## config.mk

```make
export PLATFORM = ihp-sg13g2
export DESIGN_NAME = mac_stg4_acc
export DESIGN_NICKNAME = d
export VERILOG_FILES = /design/src/rtl/mac_stg4_acc_pkg.sv /design/src/rtl/mac_lzd_norm.sv /design/src/rtl/mac_stg4_acc.sv
export SDC_FILE = /design/constraint.sdc
export NUM_CORES = 1
export LEC_CHECK = 0
export BUFFER_PORTS_ARGS = -buffer_cell sg13g2_buf_2
export CAP_MARGIN = 10
export CORE_MARGIN = 35
export CORE_UTILIZATION = 45
export CTS_CLUSTER_SIZE = 7
export DETAILED_ROUTE_END_ITERATION = 6
export PLACE_DENSITY_LB_ADDON = 0.05
export SETUP_SLACK_MARGIN = 0.15
export SYNTH_ARGS = -nofsm -noshare
export SYNTH_HDL_FRONTEND = slang
export SYNTH_SLANG_ARGS = --single-unit
```

## constraint.sdc

```tcl
create_clock -name i_clk -period 2.7 [get_ports i_clk]
set_input_delay 0.81 -clock i_clk [delete_from_list [all_inputs] [get_ports i_clk]]
set_output_delay 0.81 -clock i_clk [all_outputs]
set_load 0.005 [all_outputs]
```

## src/rtl/mac_stg4_acc_pkg.sv

```systemverilog
// Shared definitions for the final MAC stage: width helpers and lane slicing.
`ifndef MAC_STG4_ACC_PKG_SV
`define MAC_STG4_ACC_PKG_SV

// Select lane IDX (W bits wide) out of a packed lane bus; lane 0 sits in the LSBs.
`define MAC_LANE(bus, idx, w) bus[(idx)*(w) +: (w)]

package mac_stg4_acc_pkg;

    // Ceiling log2, used to size the adder-tree growth.
    function automatic int clog2_f(input int v);
        return $clog2(v);
    endfunction

    // Accumulator width: lane width, tree growth and guard bits.
    function automatic int acc_w_f(input int psum_w, input int num_psum, input int acc_ext);
        return psum_w + clog2_f(num_psum) + acc_ext;
    endfunction

    // Reference bit position of the leading one for a zero shift.
    function automatic int r_f(input int psum_w);
        return psum_w - 2;
    endfunction

    localparam int DEF_PSUM_W   = 19;
    localparam int DEF_NUM_PSUM = 2;
    localparam int DEF_ACC_EXT  = 4;

endpackage

`endif

```

## src/rtl/mac_lzd_norm.sv

```systemverilog
// Combinational leading-one detect and normalise of an unsigned magnitude.
module mac_lzd_norm #(
    parameter int ACC_W   = 24,
    parameter int NORM_W  = 11,
    parameter int SHIFT_W = 5,
    parameter int R       = 17
) (
    input  logic [ACC_W-1:0]   mag_i,
    output logic [NORM_W-1:0]  norm_o,
    output logic [SHIFT_W-1:0] exp_diff_o,
    output logic               exp_carry_o,
    output logic               zero_o
);

    localparam int PW = $clog2(ACC_W);

    logic [PW-1:0] lead;

    // Leading-one position: the highest set bit wins since later iterations overwrite.
    always_comb begin
        lead = '0;
        for (int i = 0; i < ACC_W; i++) begin
            if (mag_i[i]) lead = PW'(i);
        end
    end

    // Align the leading one to the mantissa MSB and derive the shift direction/amount.
    always_comb begin
        zero_o      = (mag_i == '0);
        norm_o      = NORM_W'({mag_i, {(NORM_W-1){1'b0}}} >> lead);
        exp_carry_o = 1'b0;
        exp_diff_o  = '0;
        if (int'(lead) > R) begin
            exp_carry_o = 1'b1;
            exp_diff_o  = SHIFT_W'(int'(lead) - R);
        end else begin
            exp_diff_o  = SHIFT_W'(R - int'(lead));
        end
        if (zero_o) begin
            norm_o      = '0;
            exp_diff_o  = '0;
            exp_carry_o = 1'b0;
        end
    end

endmodule

```

## src/rtl/mac_stg4_acc.sv

```systemverilog
// Final MAC stage: lane adder tree, group accumulator with saturation, normaliser.
//
// Handshake: a beat is taken when i_valid=1 and i_inhibit=0 at a rising edge; there
// is no backpressure. o_valid marks a new result only on an edge where i_inhibit=0;
// under i_inhibit every stage, including o_valid, simply holds.
module mac_stg4_acc
    import mac_stg4_acc_pkg::*;
#(
    parameter int NUM_PSUM = 2,
    parameter int PSUM_W   = 19,
    parameter int ACC_EXT  = 4,
    parameter int EXP_W    = 6,
    parameter int NORM_W   = 11,
    parameter int SHIFT_W  = 5,
    parameter int Q_W      = 5
) (
    input  logic                       i_clk,
    input  logic                       i_rst,
    input  logic                       i_valid,
    input  logic                       i_inhibit,
    input  logic                       i_acc_en,
    input  logic                       i_acc_first,
    input  logic                       i_acc_last,
    input  logic [NUM_PSUM*PSUM_W-1:0] i_psum,
    input  logic [EXP_W-1:0]           i_max_exp,
    input  logic [Q_W-1:0]             i_Q_frac,
    output logic                       o_valid,
    output logic [EXP_W-1:0]           o_max_exp,
    output logic [Q_W-1:0]             o_Q_frac,
    output logic [NORM_W-1:0]          o_norm_sum,
    output logic [SHIFT_W-1:0]         o_exp_diff,
    output logic                       o_exp_carry,
    output logic                       o_sgn,
    output logic                       o_zero,
    output logic                       o_sat,
    output logic                       o_err
);

    localparam int ACC_W = acc_w_f(PSUM_W, NUM_PSUM, ACC_EXT);
    localparam int R     = r_f(PSUM_W);
    localparam logic [ACC_W-1:0] ACC_MAX = {1'b0, {(ACC_W-1){1'b1}}};
    localparam logic [ACC_W-1:0] ACC_MIN = {1'b1, {(ACC_W-1){1'b0}}};

    // S1 input register
    logic                       s1_valid_q;
    logic                       s1_acc_en_q;
    logic                       s1_first_q;
    logic                       s1_last_q;
    logic [NUM_PSUM*PSUM_W-1:0] s1_psum_q;
    logic [EXP_W-1:0]           s1_exp_q;
    logic [Q_W-1:0]             s1_qf_q;

    // S2 accumulator state
    logic [ACC_W-1:0] acc_q,  acc_d;
    logic             open_q, open_d;
    logic             sat_q,  sat_d;
    logic [EXP_W-1:0] exp_q,  exp_d;
    logic [Q_W-1:0]   qf_q,   qf_d;
    logic             done_q, done_d;
    logic             err_q,  err_d;

    // S3 output register
    logic               out_valid_q;
    logic [EXP_W-1:0]   out_exp_q;
    logic [Q_W-1:0]     out_qf_q;
    logic [NORM_W-1:0]  out_norm_q;
    logic [SHIFT_W-1:0] out_diff_q;
    logic               out_carry_q;
    logic               out_sgn_q;
    logic               out_zero_q;
    logic               out_sat_q;

    logic [ACC_W-1:0] tree;
    logic [ACC_W:0]   sum_ext;
    logic [ACC_W-1:0] sat_sum;
    logic             ovf;
    logic             beat_first;

    logic               res_sgn;
    logic [ACC_W-1:0]   res_mag;
    logic [NORM_W-1:0]  nrm_norm;
    logic [SHIFT_W-1:0] nrm_diff;
    logic               nrm_carry;
    logic               nrm_zero;

    // S1: capture the incoming beat unless stalled.
    always_ff @(posedge i_clk) begin
        if (i_rst) begin
            s1_valid_q  <= 1'b0;
            s1_acc_en_q <= 1'b0;
            s1_first_q  <= 1'b0;
            s1_last_q   <= 1'b0;
            s1_psum_q   <= '0;
            s1_exp_q    <= '0;
            s1_qf_q     <= '0;
        end else if (!i_inhibit) begin
            s1_valid_q  <= i_valid;
            s1_acc_en_q <= i_acc_en;
            s1_first_q  <= i_acc_first;
            s1_last_q   <= i_acc_last;
            s1_psum_q   <= i_psum;
            s1_exp_q    <= i_max_exp;
            s1_qf_q     <= i_Q_frac;
        end
    end

    // Adder tree: sign-extend every lane to the accumulator width and sum.
    always_comb begin
        logic [PSUM_W-1:0] ln;
        tree = '0;
        for (int l = 0; l < NUM_PSUM; l++) begin
            ln   = `MAC_LANE(s1_psum_q, l, PSUM_W);
            tree = tree + {{(ACC_W-PSUM_W){ln[PSUM_W-1]}}, ln};
        end
    end

    // Saturating accumulate: overflow shows as disagreement of the two top sum bits.
    always_comb begin
        sum_ext = {acc_q[ACC_W-1], acc_q} + {tree[ACC_W-1], tree};
        ovf     = sum_ext[ACC_W] ^ sum_ext[ACC_W-1];
        sat_sum = sum_ext[ACC_W-1:0];
        if (ovf) sat_sum = sum_ext[ACC_W] ? ACC_MIN : ACC_MAX;
    end

    // S2 next state: group open/close, first-beat capture, sticky protocol error.
    always_comb begin
        acc_d      = acc_q;
        open_d     = open_q;
        sat_d      = sat_q;
        exp_d      = exp_q;
        qf_d       = qf_q;
        done_d     = 1'b0;
        err_d      = err_q;
        beat_first = 1'b0;
        if (s1_valid_q) begin
            if (!s1_acc_en_q) begin
                acc_d  = tree;
                sat_d  = 1'b0;
                exp_d  = s1_exp_q;
                qf_d   = s1_qf_q;
                open_d = 1'b0;
                done_d = 1'b1;
            end else begin
                beat_first = s1_first_q || !open_q;
                if (s1_first_q && open_q) err_d = 1'b1;
                if (beat_first) begin
                    acc_d = tree;
                    sat_d = 1'b0;
                    exp_d = s1_exp_q;
                    qf_d  = s1_qf_q;
                end else begin
                    acc_d = sat_sum;
                    sat_d = sat_q | ovf;
                end
                done_d = s1_last_q;
                open_d = !s1_last_q;
            end
        end
    end

    // S2 register update, frozen under stall.
    always_ff @(posedge i_clk) begin
        if (i_rst) begin
            acc_q  <= '0;
            open_q <= 1'b0;
            sat_q  <= 1'b0;
            exp_q  <= '0;
            qf_q   <= '0;
            done_q <= 1'b0;
            err_q  <= 1'b0;
        end else if (!i_inhibit) begin
            acc_q  <= acc_d;
            open_q <= open_d;
            sat_q  <= sat_d;
            exp_q  <= exp_d;
            qf_q   <= qf_d;
            done_q <= done_d;
            err_q  <= err_d;
        end
    end

    // Sign and magnitude; the most negative value maps to 2^(ACC_W-1) unsigned.
    always_comb begin
        res_sgn = acc_q[ACC_W-1];
        res_mag = res_sgn ? -acc_q : acc_q;
    end

    mac_lzd_norm #(
        .ACC_W  (ACC_W),
        .NORM_W (NORM_W),
        .SHIFT_W(SHIFT_W),
        .R      (R)
    ) u_norm (
        .mag_i      (res_mag),
        .norm_o     (nrm_norm),
        .exp_diff_o (nrm_diff),
        .exp_carry_o(nrm_carry),
        .zero_o     (nrm_zero)
    );

    // S3: publish a completed group; outputs hold between results and under stall.
    always_ff @(posedge i_clk) begin
        if (i_rst) begin
            out_valid_q <= 1'b0;
            out_exp_q   <= '0;
            out_qf_q    <= '0;
            out_norm_q  <= '0;
            out_diff_q  <= '0;
            out_carry_q <= 1'b0;
            out_sgn_q   <= 1'b0;
            out_zero_q  <= 1'b0;
            out_sat_q   <= 1'b0;
        end else if (!i_inhibit) begin
            out_valid_q <= done_q;
            if (done_q) begin
                out_exp_q   <= exp_q;
                out_qf_q    <= qf_q;
                out_norm_q  <= nrm_norm;
                out_diff_q  <= nrm_diff;
                out_carry_q <= nrm_carry;
                out_sgn_q   <= res_sgn & ~nrm_zero;
                out_zero_q  <= nrm_zero;
                out_sat_q   <= sat_q;
            end
        end
    end

    assign o_valid     = out_valid_q;
    assign o_max_exp   = out_exp_q;
    assign o_Q_frac    = out_qf_q;
    assign o_norm_sum  = out_norm_q;
    assign o_exp_diff  = out_diff_q;
    assign o_exp_carry = out_carry_q;
    assign o_sgn       = out_sgn_q;
    assign o_zero      = out_zero_q;
    assign o_sat       = out_sat_q;
    assign o_err       = err_q;

endmodule

```

## ihp-sg13g2_excerpts/config.mk

```make
# Some lines of ihp-sg13g2/config.mk
# A value set with ?= is a default, which the design's own settings replace.
export DONT_USE_CELLS += \
sg13g2_lgcp_1 \
sg13g2_sighold \
sg13g2_slgcp_1 \
sg13g2_dfrbp_2
export MIN_ROUTING_LAYER    ?= Metal2
export MAX_ROUTING_LAYER    ?= Metal5
```

## ihp-sg13g2_excerpts/tech.lef

```lef
# Some lines of ihp-sg13g2/lef/sg13g2_tech.lef
LAYER Metal1
  TYPE ROUTING ;
  DIRECTION HORIZONTAL ;
  PITCH 0.42 ;
  WIDTH 0.16 ;
END Metal1
LAYER Metal2
  TYPE ROUTING ;
  DIRECTION VERTICAL ;
  PITCH 0.48 ;
  WIDTH 0.20 ;
END Metal2
LAYER Metal3
  TYPE ROUTING ;
  DIRECTION HORIZONTAL ;
  PITCH 0.42 ;
  WIDTH 0.20 ;
END Metal3
LAYER Metal4
  TYPE ROUTING ;
  DIRECTION VERTICAL ;
  PITCH 0.48 ;
  WIDTH 0.20 ;
END Metal4
LAYER Metal5
  TYPE ROUTING ;
  DIRECTION HORIZONTAL ;
  PITCH 0.42 ;
  WIDTH 0.20 ;
END Metal5
# Some lines of ihp-sg13g2/lef/sg13g2_stdcell.lef
SITE CoreSite
  CLASS CORE ;
  SIZE 0.48 BY 3.78 ;
END CoreSite
```

## ihp-sg13g2_excerpts/setRC.tcl

```tcl
# Some lines of ihp-sg13g2/setRC.tcl
# Resistance in kohm and capacitance in pF, per um of wire. Final timing uses extracted values instead.
set_layer_rc -layer Metal2 -resistance 2.53519E-03 -capacitance 1.69121E-04
set_layer_rc -layer Metal3 -resistance 1.54329E-03 -capacitance 1.82832E-04
set_layer_rc -layer Metal4 -resistance 6.31424E-04 -capacitance 1.66454E-04
set_layer_rc -layer Metal5 -resistance 6.84051E-04 -capacitance 8.57431E-05
set_wire_rc -signal -resistance 2.07259E-03 -capacitance 1.73072E-04
set_wire_rc -clock -resistance 2.48603E-03 -capacitance 1.44812E-04
```

## ihp-sg13g2_excerpts/cells.lib

```liberty
/* Parts of the Liberty data used for synthesis and timing (excerpt, values as in the source). It
   holds, for a selection of cell families, the type with the most instances after synthesis of run
   1. Some cells of the worst setup path after synthesis of run 1 are included. Delay tables are
   given for some arcs of that path. Everything else is left out. */
/* ihp-sg13g2/lib/sg13g2_stdcell_typ_1p20V_25C.lib */
library (sg13g2_stdcell_typ_1p20V_25C) {
  delay_model : table_lookup;
  capacitive_load_unit (1,pf);
  leakage_power_unit : "1pW";
  time_unit : "1ns";
  voltage_unit : "1V";
  input_threshold_pct_fall : 50;
  input_threshold_pct_rise : 50;
  nom_temperature : 25;
  nom_voltage : 1.2;
  output_threshold_pct_fall : 50;
  output_threshold_pct_rise : 50;
  slew_lower_threshold_pct_fall : 20;
  slew_lower_threshold_pct_rise : 20;
  slew_upper_threshold_pct_fall : 80;
  slew_upper_threshold_pct_rise : 80;
  operating_conditions (sg13g2_stdcell_typ_1p20V_25C) {
    process : 1;
    temperature : 25;
    voltage : 1.2;
  }
  lu_table_template (TIMING_DELAY_7x7ds1) {
    variable_1 : input_net_transition;
    variable_2 : total_output_net_capacitance;
  }
  cell (sg13g2_a21oi_1) {
    area : 9.072;
    cell_leakage_power : 114.477;
    pin (Y) {
      direction : "output";
      function : "!((A1*A2)+B1)";
    }
    pin (A1) {
      direction : "input";
      capacitance : 0.00301392;
      rise_capacitance : 0.00298592;
      fall_capacitance : 0.00304192;
    }
    pin (A2) {
      direction : "input";
      capacitance : 0.00304949;
      rise_capacitance : 0.00309582;
      fall_capacitance : 0.00300316;
    }
    pin (B1) {
      direction : "input";
      capacitance : 0.00287829;
      rise_capacitance : 0.0029488;
      fall_capacitance : 0.00280779;
    }
  }
  cell (sg13g2_buf_4) {
    area : 14.5152;
    pin (X) {
      direction : "output";
      function : "A";
      timing () {
        related_pin : "A";
        timing_sense : positive_unate;
        timing_type : combinational;
        cell_fall (TIMING_DELAY_7x7ds1) {
          index_1 ("0.0186, 0.0966, 0.174, 0.3294, 0.6408, 1.263, 2.5074");
          index_2 ("0.001, 0.0936, 0.156, 0.2592, 0.432, 0.72, 1.2");
          values ( \
            "0.0624446, 0.126646, 0.162059, 0.219971, 0.3164, 0.47678, 0.744084", \
            "0.0998451, 0.165055, 0.200625, 0.258456, 0.354944, 0.515315, 0.782426", \
            "0.124525, 0.191821, 0.227359, 0.285247, 0.381483, 0.541902, 0.809068", \
            "0.159644, 0.231784, 0.267445, 0.325087, 0.421314, 0.581694, 0.848629", \
            "0.206049, 0.287523, 0.324136, 0.381138, 0.476863, 0.636349, 0.903047", \
            "0.260422, 0.356317, 0.393672, 0.451581, 0.546171, 0.704788, 0.970741", \
            "0.316414, 0.433542, 0.476436, 0.536923, 0.632485, 0.792146, 1.05667" \
          );
        }
      }
    }
    pin (A) {
      direction : "input";
      capacitance : 0.00370215;
      rise_capacitance : 0.0038592;
      fall_capacitance : 0.00354511;
    }
  }
  cell (sg13g2_nand2_1) {
    area : 7.2576;
    cell_leakage_power : 81.2456;
    pin (Y) {
      direction : "output";
      function : "!(A*B)";
    }
    pin (A) {
      direction : "input";
      capacitance : 0.00288593;
      rise_capacitance : 0.00292764;
      fall_capacitance : 0.00284422;
    }
    pin (B) {
      direction : "input";
      capacitance : 0.00297812;
      rise_capacitance : 0.00309603;
      fall_capacitance : 0.0028602;
    }
  }
  cell (sg13g2_nor2_1) {
    area : 7.2576;
    cell_leakage_power : 82.9235;
    pin (Y) {
      direction : "output";
      function : "!(A+B)";
    }
    pin (A) {
      direction : "input";
      capacitance : 0.00304068;
      rise_capacitance : 0.00301218;
      fall_capacitance : 0.00306918;
    }
    pin (B) {
      direction : "input";
      capacitance : 0.00291906;
      rise_capacitance : 0.00299277;
      fall_capacitance : 0.00284534;
    }
  }
  cell (sg13g2_o21ai_1) {
    area : 9.072;
    cell_leakage_power : 126.64;
    pin (Y) {
      direction : "output";
      function : "!((A1+A2)*B1)";
      timing () {
        related_pin : "A1";
        timing_sense : negative_unate;
        timing_type : combinational;
        cell_rise (TIMING_DELAY_7x7ds1) {
          index_1 ("0.0186, 0.0966, 0.174, 0.3294, 0.6408, 1.263, 2.5074");
          index_2 ("0.001, 0.0234, 0.039, 0.0648, 0.108, 0.18, 0.3");
          values ( \
            "0.0668415, 0.223627, 0.330984, 0.508018, 0.804765, 1.29807, 2.12143", \
            "0.0953483, 0.256032, 0.363672, 0.540956, 0.837477, 1.33134, 2.15476", \
            "0.113884, 0.283765, 0.391799, 0.569293, 0.86581, 1.36012, 2.18272", \
            "0.14018, 0.334521, 0.447091, 0.626565, 0.923634, 1.41808, 2.24234", \
            "0.177062, 0.419033, 0.545726, 0.737104, 1.04045, 1.5361, 2.35958", \
            "0.230108, 0.545586, 0.69841, 0.92049, 1.25197, 1.76604, 2.59242", \
            "0.311662, 0.729801, 0.929623, 1.20332, 1.59581, 2.17108, 3.04503" \
          );
        }
      }
    }
    pin (A1) {
      direction : "input";
      capacitance : 0.00337155;
      rise_capacitance : 0.00346418;
      fall_capacitance : 0.00327892;
    }
    pin (A2) {
      direction : "input";
      capacitance : 0.0033406;
      rise_capacitance : 0.00352754;
      fall_capacitance : 0.00315366;
    }
    pin (B1) {
      direction : "input";
      capacitance : 0.00320963;
      rise_capacitance : 0.00329962;
      fall_capacitance : 0.00311964;
    }
  }
  cell (sg13g2_or4_1) {
    area : 14.5152;
    pin (X) {
      direction : "output";
      function : "(A+B+C+D)";
      timing () {
        related_pin : "B";
        timing_sense : positive_unate;
        timing_type : combinational;
        cell_fall (TIMING_DELAY_7x7ds1) {
          index_1 ("0.0186, 0.0966, 0.174, 0.3294, 0.6408, 1.263, 2.5074");
          index_2 ("0.001, 0.0234, 0.039, 0.0648, 0.108, 0.18, 0.3");
          values ( \
            "0.181325, 0.268258, 0.309495, 0.371542, 0.469797, 0.630878, 0.897487", \
            "0.207851, 0.294941, 0.336359, 0.39829, 0.496781, 0.65741, 0.924235", \
            "0.227657, 0.315357, 0.35701, 0.419156, 0.517663, 0.678368, 0.945088", \
            "0.258387, 0.349032, 0.391333, 0.45422, 0.553224, 0.714335, 0.981001", \
            "0.302247, 0.398725, 0.442148, 0.507058, 0.606433, 0.768389, 1.03559", \
            "0.357029, 0.466293, 0.512459, 0.57855, 0.680087, 0.842298, 1.10993", \
            "0.432133, 0.563084, 0.615348, 0.686853, 0.790873, 0.955316, 1.22272" \
          );
        }
      }
    }
    pin (A) {
      direction : "input";
      capacitance : 0.00258785;
      rise_capacitance : 0.00260102;
      fall_capacitance : 0.00257468;
    }
    pin (B) {
      direction : "input";
      capacitance : 0.00249715;
      rise_capacitance : 0.00253225;
      fall_capacitance : 0.00246206;
    }
    pin (C) {
      direction : "input";
      capacitance : 0.00246439;
      rise_capacitance : 0.00251537;
      fall_capacitance : 0.00241342;
    }
    pin (D) {
      direction : "input";
      capacitance : 0.00238229;
      rise_capacitance : 0.00248657;
      fall_capacitance : 0.00227801;
    }
  }
}
```

Yosys cells after proc, flatten, opt, wreduce, memory -nomap -nowiden
Cells that the tools add are included.

storage, ports and cells
  output and inout bits = 33
  bits in registers = 124
  word-level logic and storage cells = 87
  bits of input ports = 56

operators by class
  $lt $le $gt $ge = 1
  add/sub/neg operators = 5
  shift-type cells = 1
  reduce and logical (&&, ||, !) cells = 9
  bitwise operators = 5
  mux-type cells = 42
  equality and inequality tests = 1

operators by type and width
  cell                                                             count
  24-bit 2-to-1 mux                                                5
  5-bit 2-to-1 mux                                                 12
  34-bit by 5-bit right shift with 11-bit output                   1
  4-bit 2-to-1 mux                                                 8
  24-bit by 20-bit adder with 25-bit output                        1
  24-bit logical NOT                                               1
  24-bit negation                                                  1
  19-bit by 19-bit adder with 20-bit output                        1
  3-bit 2-to-1 mux                                                 4
  6-bit 2-to-1 mux                                                 2
  11-bit 2-to-1 mux                                                1
  1-bit 2-to-1 mux                                                 8
  5-bit greater-than comparator, second input constant             1
  5-bit subtractor, first input constant                           1
  5-bit subtractor, second input constant                          1
  2-bit 2-to-1 mux                                                 2
  2-bit AND reduction                                              2
  4-bit AND reduction                                              1
  3-bit AND reduction                                              1
  1-bit logical NOT                                                2
  2-bit by 1-bit != test with 1-bit output, second input constant  1
  1-bit NOT                                                        2
  1-bit AND                                                        1
  1-bit logical AND                                                1
  3 further kinds                                                  3

Depth between registers and ports, before layout
Gate-level depths: netlist of run 1.

  depth after elaboration = 28
  depth in mapped cells = 25
  mapped depth without buffers = 16

By module
A second synthesis of run 1 with hierarchy kept.

unflattened totals
  cell total of the unflattened synthesis = 1419
  area total of the unflattened synthesis = 19099.1 µm²

modules (own cells, without submodules)
  module        cells an instance  area each (µm²)  seq. area each (µm²)  instances
  mac_stg4_acc  1196               16526.7          6074.6                1
  mac_lzd_norm  223                2572.4           0.0                   1

Least setup slack after synthesis of run 1
No wires, ideal clock.

  path kind = flip-flop to flip-flop
  start point = register s1_psum_q[19]
  end point = register acc_q[2]
  clock period less this slack = 2.804 ns
  cell stages (with the launch flop) = 25
  arrival = 2.671 ns
  setup slack = -0.104 ns
  cells stage by stage = dfrbpq_1 > buf_16 > a22oi_1 > buf_4 > o21ai_1 > a21oi_2 > or4_1 > nand3_1 > buf_2 > nor2_1 > or4_1 > buf_4 > a21o_2 > a22oi_1 > a22oi_1 > a221oi_1 > a22oi_1 > buf_4 > o21ai_1 > buf_4 > nand2_1 > buf_4 > o21ai_1 > buf_4 > a221oi_1

on the way
  cells in the longest elaborated chain, start to end = 6
  elaborated cells between the ends (all ways) = 7

RTL lines
  what                                                   RTL line                                  RTL
  start: declaration                                     mac_stg4_acc.sv:49                        logic [NUM_PSUM*PSUM_W-1:0] s1_psum_q;
  start signal: assignment                               mac_stg4_acc.sv:101                       s1_psum_q <= i_psum;
  19-bit by 19-bit adder with 20-bit output *            mac_stg4_acc.sv:113                       tree = tree + {{(ACC_W-PSUM_W){ln[PSUM_W-1]}}, ln};
  24-bit by 20-bit adder with 25-bit output              mac_stg4_acc.sv:119                       sum_ext = {acc_q[ACC_W-1], acc_q} + {tree[ACC_W-1], tree};
  24-bit 2-to-1 mux / 1-bit XOR (equally long branches)  mac_stg4_acc.sv:122, mac_stg4_acc.sv:120
  24-bit 2-to-1 mux                                      mac_stg4_acc.sv:122                       if (ovf) sat_sum = sum_ext[ACC_W] ? ACC_MIN : ACC_MAX;
  24-bit 2-to-1 mux                                      mac_stg4_acc.sv:146                       if (beat_first) begin
  24-bit 2-to-1 mux *                                    mac_stg4_acc.sv:136                       if (!s1_acc_en_q) begin
  end signal: assignment                                 mac_stg4_acc.sv:164                       acc_q <= '0;
  end signal: assignment                                 mac_stg4_acc.sv:172                       acc_q <= acc_d;
  end: declaration                                       mac_stg4_acc.sv:54                        logic [ACC_W-1:0] acc_q, acc_d;

Mark *: on every way between the ends. The rest lies on a longest branch, timed or not.
A chain may end at the register's enable or synchronous reset.

Worst setup path after layout of run 1
  start point = register s1_psum_q[1]
  end point = register acc_q[9]

The elaborated chain is that of the path after synthesis.

Use of the excerpt's cells after synthesis of run 1
instances and area
  library cell      count  area (µm²)
  nand2_1           225    1633.0
  a21oi_1           184    1669.2
  nor2_1            139    1008.8
  o21ai_1           136    1233.8
  buf_4             22     319.3
  or4_1             6      87.1
  other types (35)  853    14071.2
  all cells         1565   20022.4

Worst setup path after synthesis of run 1, arc by arc
No wires, ideal clock.

start of the path
  path kind = flip-flop to flip-flop
  clock arrival at the launching flip-flop = 0.0000 ns

arc by arc
  library cell  arc     edge in and out  input slew (ns)  fanout  output load (pF)  arc delay (ns)
  dfrbpq_1      CLK->Q  rise->rise       0.0000           1       0.0173            0.1948
  buf_16        A->X    rise->rise       0.0798           7       0.0242            0.0902
  a22oi_1       A2->Y   rise->fall       0.0229           1       0.0036            0.0609
  buf_4         A->X    fall->fall       0.0485           5       0.0149            0.0865
  o21ai_1       A2->Y   fall->rise       0.0275           4       0.0180            0.1823
  a21oi_2       A2->Y   rise->fall       0.2106           3       0.0116            0.1220
  or4_1         B->X    fall->fall       0.0747           1       0.0028            0.2076
  nand3_1       A->Y    fall->rise       0.0421           1       0.0027            0.0379
  buf_2         A->X    rise->rise       0.0358           6       0.0183            0.0909
  nor2_1        B->Y    rise->fall       0.0491           1       0.0025            0.0343
  or4_1         B->X    fall->fall       0.0374           1       0.0036            0.1976
  buf_4         A->X    fall->fall       0.0439           7       0.0197            0.0876
  a21o_2        A1->X   fall->fall       0.0308           4       0.0124            0.1400
  a22oi_1       A2->Y   fall->rise       0.0449           1       0.0031            0.0838
  a22oi_1       A1->Y   rise->fall       0.0749           3       0.0088            0.1032
  a221oi_1      B1->Y   fall->rise       0.0839           2       0.0057            0.1606
  a22oi_1       B1->Y   rise->fall       0.1425           1       0.0036            0.0873
  buf_4         A->X    fall->fall       0.0652           5       0.0172            0.0962
  o21ai_1       A2->Y   fall->rise       0.0297           1       0.0039            0.0829
  buf_4         A->X    rise->rise       0.0782           6       0.0174            0.1163
  nand2_1       B->Y    rise->fall       0.0370           1       0.0036            0.0518
  buf_4         A->X    fall->fall       0.0376           10      0.0292            0.0912
  o21ai_1       A1->Y   fall->rise       0.0374           1       0.0039            0.0938
  buf_4         A->X    rise->rise       0.0788           8       0.0379            0.1336
  a221oi_1      C1->Y   rise->fall       0.0560           1       0.0014            0.0384

end of the path
  arrival = 2.6714 ns
  required time = 2.5673 ns
  setup slack = -0.1041 ns

==> out/qor.txt, run 1 <==
post-layout worst setup margin: -0.352 ns
post-synthesis register bit count: 124
Routed Metal3 length: 22900 um
nets: 2212
kind of critical path: reg2reg
Post-CTS Hold Fix Bufs: 0
antenna fix cells: 0
share of layout cells above drive strength 1: 14.7%
Pint: 5.22 mW
minimum clock period: 3.05 ns
PortBufs: 88
Comb pwr share: 26.5%
Seq/Total Area, Yosys: 30.3%
CP peak stage delay: 0.21 ns
Worst Max-Slew Pin Slew: 0.472 ns
most common cell after layout, fill and taps aside: buf_1
Power Density: 268 nW/um^2
Final ANT Viol Nets: 0
I/O pins: 89
CTS root buffer: buf_8
gr usage total: 8.22%
worst-path maximum fanout: 5
most frequent CP cell: buf_1
syn avg cell area: 12.8 um^2
Crit path arrival time: 3.28 ns
largest net degree at the start of global routing: 17
most frequent cells in the layout: buf_1 (406), nand2_1 (217), a21oi_1 (169)
Storage cell area: 6100 um^2
violated checks: max-fanout violations, negative setup slack
full die area: 78900 um^2
Row Count: 55
Placeable Area: 43800 um^2
WL/cell: 23.6 um
P_sw: 1.76 mW
Post-Place Cells: 2003
vias: 12520
DRT iter0 DRCs: 570
fill cell count: 2558
final WL: 50900 um
Skew-Pair Late Insertion Delay: 0.38 ns
clock network power share: 36.2%
Layout Cell Area excl Fill: 26100 um^2
antenna violations before repair: 0
Hold Path Class: reg2reg
max-fanout violation count: 1
commonest register cell after synthesis: dfrbpq_1
Fin Setup TNS: -5.82 ns
Worst Setup End Kind: flop
RePlAce Congestion: 0.507
element type at the critical path start: flop
DR pass1 iterations: 5
CTS sink count: 124
Initial Utilization: 45.7%
Final period util: 113%
RSZ-0062 raised after global routing: yes
Metal2 WL: 26100 um
Mapped Area: 20000 um^2
Warnings, synthesis: 1
Req. time, crit path: 2.93 ns
CTS Buf Count: 49
count of final setup violators: 26
DR DRC count: 0
Cells after Synth: 1565
Avg Vias per Cell: 5.80
area after detailed placement: 23200 um^2
Clock Tree Buf Depth: 3
Area Overhead vs Synth: 30.3%
DR WL Metal4: 1860 um
H-tree levels: 5
Sw Share: 25.2%
final hold viol count: 0
post-synth cell types: 41
final core occ: 59.5%
grt ovf: 0
final clock skew: 0.0228 ns
die height: 281 um
Fmax: 328 MHz
global-route wire length before repair: 79200 um
post-DP HPWL: 40200 um
CP max stage cell: dfrbpq_2
Slew Viols, Final: 0
Slew HR: 81.2%
tap cells: 0
Max-cap violations: 0
Reg clk slew, reported paths: 0.03 ns
Worst Hold Margin: 0.287 ns
status: finished, violations left
Peak VDD IR: 0.00996 V
vias in the first global route: 12464
DIE WIDTH: 281 um
CTS tree: built
Post-Layout Cell Count: 2159
Leak: 1230 nW
area of the multi-input gates: 12400 um^2
Reg power frac: 37.3%
## routing by layer
metal,vias up,track usage (%)
Metal1,6525,-
Metal2,5691,19.7
Metal3,302,13.6
Metal4,2,0.223
Metal5,-,0
## worst max-delay path, delay by kind of cell, from the launching register on
kind	cells	cell delay [ns]
AO/OA/AOI/OAI	2	0.24
XOR/XNOR	1	0.16
buffers and inverters	21	1.48
flip-flops	1	0.21
multiplexers	2	0.23
AND/OR/NAND/NOR	6	0.59
## kinds of logic after synthesis
family | synth area share [%]
AND/OR/NAND/NOR | 30.2
other | 0.0362
buffers and inverters | 9.10
multiplexers | 4.83
XOR/XNOR | 4.78
flip-flops | 30.3
AO/OA/AOI/OAI | 20.7
## registers in the layout, summed over array words and instances (netlist names), 5 cells and up
register    flops
acc_q          24
qf_q            5
s1_psum_q      38
o_Q_frac        5
s1_exp_q        6
exp_q           6
o_exp_diff      5
o_max_exp       6
s1_qf_q         5
o_norm_sum     11
## worst paths after layout
check | start | end | slack (ns) | cells past startpoint
min reg2reg | s1_exp_q[0] | exp_q[0] | 0.29 | 2
max | s1_psum_q[1] | acc_q[9] | -0.35 | 32
max reg2reg | s1_psum_q[1] | acc_q[9] | -0.35 | 32
min | s1_exp_q[0] | exp_q[0] | 0.29 | 2
## layout make-up
cell class | instances | share of cell area (%)
Sequential cell | 124 | 23.4
Timing Repair Buffer | 580 | 18.9
Clock inverter | 4 | 0.0835
Multi-Input combinational cell | 1234 | 47.5
Tie cell | 124 | 3.45
Clock buffer | 50 | 5.79
Inverter | 43 | 0.925
## cells in the mapped netlist, types with 7 or more instances
cell type  count  area share, %
nor2_2         8           0.43
buf_2         23            1.0
or2_1         25            1.1
o21ai_1      136            6.2
nand4_1       21            1.1
or3_1         14           0.89
nand2_1      225            8.2
nor2b_1       13           0.59
nor4_1        16           0.87
mux2_1        47            4.3
dfrbpq_1     124             30
and3_1        13           0.82
a21oi_1      184            8.3
nor2_1       139            5.0
buf_8         10            1.2
and2_1        40            1.8
buf_1        107            3.9
nand3_1       39            1.8
a22oi_1       34            1.8
buf_4         22            1.6
xnor2_1       47            3.4
nand2b_1      76            3.4
a21o_1        22            1.4
inv_1         42            1.1
nor3_1        39            1.8
nand3b_1       8           0.51
and4_1         7           0.51
a221oi_1      35            2.5
xor2_1        19            1.4
## per-stage QoR
stage / power (mW) / setup slack (ns)
finish: 6.98 / -0.352
global placement: 4.13 / -0.211
CTS: 6.85 / -0.194
global route: 7.28 / -0.469
floorplan: 3.67 / -0.0780
detailed placement: 4.14 / -0.260
## power groups by stage
stage          Clock (mW)  Combinational [mW]  Sequential, mW
3_5_place_dp            0                1.52            2.62
4_1_cts              2.56                1.68            2.60
5_1_grt              2.65                2.01            2.61
3_3_place_gp            0                1.51            2.62
2_1_floorplan           0                1.07            2.60
6_report             2.52                1.85            2.60
## timing repair
action | in CTS | in global routing
setup buffers | 72 | 30
pin swaps | 62 | 64
setup endpoints to repair | 37 | 39
endpoints found under the hold margin | 0 | 0
resized for setup | 63 | 57
(Power assumes the default switching activity.)
==> run 2: changes to the inputs <==
--- a/config.mk
+++ b/config.mk
@@ -13,6 +13,7 @@
 export DETAILED_ROUTE_END_ITERATION = 6
 export PLACE_DENSITY_LB_ADDON = 0.05
 export SETUP_SLACK_MARGIN = 0.15
+export SKIP_LAST_GASP = 1
 export SYNTH_ARGS = -nofsm -noshare
 export SYNTH_HDL_FRONTEND = slang
 export SYNTH_SLANG_ARGS = --single-unit
==> out/qor.txt, run 2 (synthesis gave the netlist of run 1 again) <==
Worst R2R Path Depth: 32 (unchanged)
CTS root buffer: buf_8 (unchanged)
Skew-Pair Late Insertion Delay: 0.38 ns (about the same)
Fin Setup TNS: -5.65 ns (was -5.82 ns)
final hold viol count: 0 (unchanged)
Worst Max-Slew Pin Slew: 0.461 ns (was 0.472 ns)
worst setup path startpoint: s1_psum_q[1] (unchanged)
most frequent CP cell: buf_1 (unchanged)
kind of critical path: reg2reg (unchanged)
tap cells: 0 (unchanged)
most common cell after layout, fill and taps aside: buf_1 (unchanged)
max reg flops: 38 (unchanged)
die height: 281 um (unchanged)
CTS Buf Count: 49 (unchanged)
DRT iter0 DRCs: 524 (was 570)
Leak: 1230 nW (about the same)
Placeable Area: 43800 um^2 (unchanged)
WL/cell: 23.6 um (about the same)
busiest grt layer: Metal2 (unchanged)
R2R Setup Slk: -0.34 ns (was -0.35 ns)
Initial Utilization: 45.7% (unchanged)
Slew Viols, Final: 0 (unchanged)
antenna fix cells: 0 (unchanged)
post-DP HPWL: 40200 um (unchanged)
Overall Power: 6.96 mW (was 6.98 mW)
GR Util Metal2: 19.7% (about the same)
DIE WIDTH: 281 um (unchanged)
CP max stage cell: dfrbpq_2 (unchanged)
grt Metal3 use: 13.6% (about the same)
Slew HR: 81.6% (was 81.2%)
I/O pins: 89 (unchanged)
Avg Vias per Cell: 5.79 (was 5.80)
GR Util Metal4: 0.191% (was 0.223%)
Crit path depth: 32 (unchanged)
worst-path maximum fanout: 5 (unchanged)
hold path depth: 2 (unchanged)
global-route wire length before repair: 79300 um (was 79200 um)
r2r endpoint: acc_q[9] (unchanged)
antenna violations before repair: 0 (unchanged)
CP Capture Point: acc_q[9] (unchanged)
Peak VDD IR: 0.0101 V (was 0.00996 V)
CTS sink count: 124 (unchanged)
post-layout worst setup margin: -0.335 ns (was -0.352 ns)
Max-cap violations: 0 (unchanged)
Worst Setup End Kind: flop (unchanged)
final clock skew: 0.0218 ns (was 0.0228 ns)
Reg clk slew, reported paths: 0.03 ns (about the same)
violated checks: max-fanout violations, negative setup slack (unchanged)
element type at the critical path start: flop (unchanged)
count of final setup violators: 27 (was 26)
Hold Path Class: reg2reg (unchanged)
nets: 2212 (unchanged)
DR DRC count: 0 (unchanged)
Area Overhead vs Synth: 29.9% (was 30.3%)
share of layout cells above drive strength 1: 14.5% (was 14.7%)
grt ovf: 0 (unchanged)
Post-Layout Cell Count: 2159 (unchanged)
RSZ-0062 raised after global routing: yes (unchanged)
CTS tree: built (unchanged)
Clock Tree Buf Depth: 3 (unchanged)
RR Startpoint: s1_psum_q[1] (unchanged)
most frequent cells in the layout: buf_1 (408), nand2_1 (217), a21oi_1 (171) (was buf_1 (406), nand2_1 (217), a21oi_1 (169))
CP Buf/Inv Count: 21 (unchanged)
Final period util: 112% (was 113%)
Row Count: 55 (unchanged)
Req. time, crit path: 2.93 ns (about the same)
Top reg by flops: s1_psum_q (unchanged)
status: finished, violations left (unchanged)
Storage cell area: 6100 um^2 (unchanged)
vias: 12505 (was 12520)
full die area: 78900 um^2 (unchanged)
final WL: 50900 um (about the same)
Post-Place Cells: 2003 (unchanged)
cell family with most CP delay: buffers and inverters (unchanged)
PortBufs: 88 (unchanged)
minimum clock period: 3.04 ns (was 3.05 ns)
gr usage total: 8.23% (was 8.22%)
Final ANT Viol Nets: 0 (unchanged)
area of the multi-input gates: 12400 um^2 (about the same)
largest net degree at the start of global routing: 17 (unchanged)
fill cell count: 2573 (was 2558)
H-tree levels: 5 (unchanged)
Power Density: 267 nW/um^2 (was 268 nW/um^2)
CP peak stage delay: 0.21 ns (about the same)
RePlAce Congestion: 0.507 (unchanged)
vias in the first global route: 12460 (was 12464)
DR pass1 iterations: 5 (unchanged)
Post-CTS Hold Fix Bufs: 0 (unchanged)
max-fanout violation count: 1 (unchanged)
Crit path arrival time: 3.27 ns (was 3.28 ns)
Fmax: 329 MHz (was 328 MHz)
## run 2: changes by cell type in the layout (fill, tap and decap cells not counted)
cell / delta
nor2_2: -1
a21oi_1: +2
buf_8: -1
buf_4: +1
buf_2: -1
a21oi_2: -2
nor2_1: +1
buf_1: +2
buf_16: -1
## run 2: how the worst min path moves through the flow
stage,startpoint,end
6_report,exp_q[4],o_max_exp[4]
5_1_grt,qf_q[3],o_Q_frac[3]
4_1_cts,s1_exp_q[0],exp_q[0]
3_5_place_dp,s1_exp_q[0],exp_q[0]
3_3_place_gp,s1_exp_q[1],exp_q[1]
2_1_floorplan,qf_q[0],o_Q_frac[0]
## run 2: cell type report
type	count	area share, %
flip-flops and latches	124	23.4
inverters	43	0.927
multi-input cells	1234	47.5
clock buffers	50	5.81
clock inverters	4	0.0837
repair buffers	580	18.8
tie cells	124	3.46
## run 2: stage by stage
| stage | instance area [um^2] | hold WS [ns] | util [%] | worst slack [ns] |
|---|---|---|---|---|
| 6_report | 26000 | 0.287 | 59.4 | -0.335 |
| 5_1_grt | 26000 | 0.276 | 59.4 | -0.469 |
| 4_1_cts | 25500 | 0.289 | 58.3 | -0.194 |
| 3_5_place_dp | 23200 | 0.282 | 53.0 | -0.260 |
| 3_3_place_gp | 23200 | 0.280 | 53.0 | -0.211 |
| 2_1_floorplan | 21000 | 0.273 | - | -0.0780 |
## run 2: worst min-delay path, stage by stage, from the launching register on
cell	delay, ns
dfrbpq_1	0.17
nand2_1	0.03
a21oi_1	0.05
## run 2: metal layers
| layer | wire [um] | vias to the layer above |
|---|---|---|
| Metal2 | 26000 | 5666 |
| Metal3 | 22900 | 315 |
| Metal4 | 2010 | 3 |
| Metal5 | 28 | - |
| Metal1 | - | 6521 |
## run 2: timing repair
| item | CTS | global route |
|---|---|---|
| pin swaps | 61 | 62 |
| setup buffers | 72 | 30 |
| gates resized for setup | 61 | 51 |
| endpoints found under the setup margin | 37 | 39 |
## run 2: power by group
group          internal (mW)  switching [mW]
clock                   1.76           0.761
combinational          0.873           0.955
sequential              2.56          0.0391
==> run 3: changes to the inputs <==
--- a/config.mk
+++ b/config.mk
@@ -5,6 +5,7 @@
 export SDC_FILE = /design/constraint.sdc
 export NUM_CORES = 1
 export LEC_CHECK = 0
+export ABC_AREA = 1
 export BUFFER_PORTS_ARGS = -buffer_cell sg13g2_buf_2
 export CAP_MARGIN = 10
 export CORE_MARGIN = 35
==> out/qor.txt, run 3 <==
final core occ: 68.3% (was 59.4%)
Hold Path Class: reg2reg (unchanged)
Skew-Pair Late Insertion Delay: 0.37 ns (was 0.38 ns)
area leader, netlist: dfrbpq_1 (unchanged)
DIE WIDTH: 259 um (was 281 um)
Reg clk slew, reported paths: 0.02 ns (was 0.03 ns)
DRT iter0 DRCs: 559 (was 524)
tap cells: 0 (unchanged)
PortBufs: 88 (unchanged)
gr usage total: 8.07% (was 8.23%)
hold wc startpoint: o_max_exp[0] (was exp_q[4])
P_sw: 1.68 mW (was 1.76 mW)
kind of critical path: reg2reg (unchanged)
CP max stage cell: dfrbpq_2 (unchanged)
max-fanout violation count: 1 (unchanged)
most frequent cells in the layout: buf_1 (537), nand2_1 (217), o21ai_1 (156) (was buf_1 (408), nand2_1 (217), a21oi_1 (171))
Avg Vias per Cell: 5.10 (was 5.79)
Top reg by flops: s1_psum_q (unchanged)
largest net degree at the start of global routing: 17 (unchanged)
Slew Viols, Final: 0 (unchanged)
Warnings, synthesis: 1 (unchanged)
nets: 2124 (was 2212)
I/O pins: 89 (unchanged)
Leak: 837 nW (was 1230 nW)
grt ovf: 0 (unchanged)
vias: 10576 (was 12505)
antenna violations before repair: 0 (unchanged)
hold path depth: 2 (unchanged)
Post-Place Cells: 1733 (was 2003)
Post-Layout Cell Count: 2073 (was 2159)
final WL: 42000 um (was 50900 um)
Worst Hold End: o_max_exp[0] (was o_max_exp[4])
most common cell in the netlist: nand2_1 (unchanged)
Fin Setup TNS: -24.80 ns (was -5.65 ns)
CTS tree: built (unchanged)
Pint: 5.15 mW (was 5.20 mW)
count of final setup violators: 43 (was 27)
Worst Max-Slew Pin Slew: 0.357 ns (was 0.461 ns)
RSZ-0062 raised after global routing: yes (unchanged)
Comb pwr share: 24.7% (was 26.3%)
Crit path arrival time: 4.04 ns (was 3.27 ns)
post-DP HPWL: 28400 um (was 40200 um)
CTS root buffer: buf_8 (unchanged)
post-synth cell types: 37 (was 41)
DR pass1 iterations: 5 (unchanged)
Req. time, crit path: 2.93 ns (about the same)
most frequent CP cell: buf_1 (unchanged)
Fmax: 262 MHz (was 329 MHz)
Overall Power: 6.82 mW (was 6.96 mW)
share of layout cells above drive strength 1: 19.0% (was 14.5%)
most common cell after layout, fill and taps aside: buf_1 (unchanged)
syn avg cell area: 12.8 um^2 (about the same)
Cells after Synth: 1248 (was 1565)
Initial Utilization: 46.0% (was 45.7%)
top cell type's share of synthesized area: 37.9% (was 30.3%)
Synth area leaders: dfrbpq_1 (38%), nand2_1 (11%), a21oi_1 (9.7%), o21ai_1 (8.8%), inv_1 (5.1%) (was dfrbpq_1 (30%), a21oi_1 (8.3%), nand2_1 (8.2%), o21ai_1 (6.2%), nor2_1 (5.0%))
RePlAce Congestion: 0.516 (was 0.507)
minimum clock period: 3.81 ns (was 3.04 ns)
Row Count: 49 (was 55)
Seq/Total Area, Yosys: 37.9% (was 30.3%)
Clock Tree Buf Depth: 3 (unchanged)
Slew HR: 85.7% (was 81.6%)
Worst R2R Path Depth: 45 (was 32)
global-route wire length before repair: 64300 um (was 79300 um)
H-tree levels: 5 (unchanged)
violated checks: max-fanout violations, negative setup slack (unchanged)
CTS Buf Count: 49 (unchanged)
r2r endpoint: acc_q[2] (was acc_q[9])
full die area: 66900 um^2 (was 78900 um^2)
Worst Setup End Kind: flop (unchanged)
Reg power frac: 38.5% (was 37.4%)
commonest register cell after synthesis: dfrbpq_1 (unchanged)
CTS sink count: 124 (unchanged)
clock network power share: 36.7% (was 36.3%)
antenna fix cells: 0 (unchanged)
post-synthesis register bit count: 124 (unchanged)
Area Overhead vs Synth: 48.6% (was 29.9%)
vias in the first global route: 10481 (was 12460)
status: finished, violations left (unchanged)
CP peak stage delay: 0.20 ns (was 0.21 ns)
Power Density: 287 nW/um^2 (was 267 nW/um^2)
Placeable Area: 34900 um^2 (was 43800 um^2)
DR DRC count: 0 (unchanged)
final hold viol count: 0 (unchanged)
Final period util: 141% (was 112%)
R2R Setup Slk: -1.11 ns (was -0.34 ns)
final clock skew: 0.0134 ns (was 0.0218 ns)
Peak VDD IR: 0.0107 V (was 0.0101 V)
Final ANT Viol Nets: 0 (unchanged)
Worst Hold Margin: 0.284 ns (was 0.287 ns)
worst-path maximum fanout: 4 (was 5)
Max-cap violations: 0 (unchanged)
RR Startpoint: s1_psum_q[20] (was s1_psum_q[1])
WL/cell: 20.2 um (was 23.6 um)
post-layout worst setup margin: -1.11 ns (was -0.335 ns)
Post-synth top cells: nand2_1 (252), a21oi_1 (171), o21ai_1 (156) (was nand2_1 (225), a21oi_1 (184), nor2_1 (139))
die height: 259 um (was 281 um)
element type at the critical path start: flop (unchanged)
Sw Share: 24.6% (was 25.2%)
max reg flops: 38 (unchanged)
Mapped Area: 16000 um^2 (was 20000 um^2)
run 3: worst max path at each step:
| stage | from | endpoint | slack (ns) | depth (start not counted) |
|---|---|---|---|---|
| finish | s1_psum_q[20] | acc_q[2] | -1.11 | 45 |
| global route | s1_psum_q[20] | acc_q[1] | -1.23 | 46 |
| CTS | s1_psum_q[19] | acc_q[9] | -0.49 | 35 |
| detailed placement | s1_psum_q[20] | acc_q[9] | -0.57 | 33 |
| global placement | s1_psum_q[20] | acc_q[9] | -0.54 | 33 |
| floorplan | s1_psum_q[0] | acc_q[20] | -0.13 | 36 |
run 3: critical path: cells and delay by family (launching register included):
kind / cells / cell delay, ns
AND/OR/NAND/NOR: 2 / 0.16
buffers and inverters: 39 / 2.91
XOR/XNOR: 1 / 0.16
flip-flops: 1 / 0.20
AO/OA/AOI/OAI: 3 / 0.27
run 3: area by class of cell:
type                            instances  area (um^2)
Timing Repair Buffer                  709         5760
Multi-Input combinational cell        894         8520
Clock buffer                           52         1530
Sequential cell                       124         6090
Fill cell                            1843        11000
Tie cell                              124          900
Inverter                              166          994
Clock inverter                          4         21.8
run 3: layer usage:
layer	vias to the layer above	GRT usage (%)	wire length, um
Metal5	-	0	2
Metal4	2	0.918	3000
Metal3	388	12.6	17700
Metal2	4538	19.6	21300
Metal1	5648	-	-
run 3: power groups by stage:
| stage | clock network [mW] | registers (mW) | logic (mW) |
|---|---|---|---|
| finish | 2.51 | 2.63 | 1.69 |
| global route | 2.63 | 2.64 | 1.86 |
| CTS | 2.53 | 2.63 | 1.46 |
| detailed placement | 0 | 2.65 | 1.25 |
| global placement | 0 | 2.65 | 1.24 |
| floorplan | 0 | 2.64 | 0.905 |
run 3: cells by family after synthesis:
| logic type | synth area share, % |
|---|---|
| flip-flops | 37.9 |
| XOR/XNOR | 5.53 |
| multiplexers | 0.227 |
| AND/OR/NAND/NOR | 24.3 |
| AO/OA/AOI/OAI | 20.9 |
| other | 0.0453 |
| buffers and inverters | 11.1 |
run 3: stage by stage:
stage	setup slack (ns)	area (um^2)
6_report	-1.11	23800
5_1_grt	-1.23	23800
4_1_cts	-0.490	23100
3_5_place_dp	-0.565	19600
3_3_place_gp	-0.542	19600
2_1_floorplan	-0.126	17100
run 3: what timing repair did:
action                     4_1_cts  5_1_grt
setup endpoints to repair       43       43
gates resized for setup         45      104
hold buffers                     0        0
setup buffers                  245       39
pin swaps                       34       53
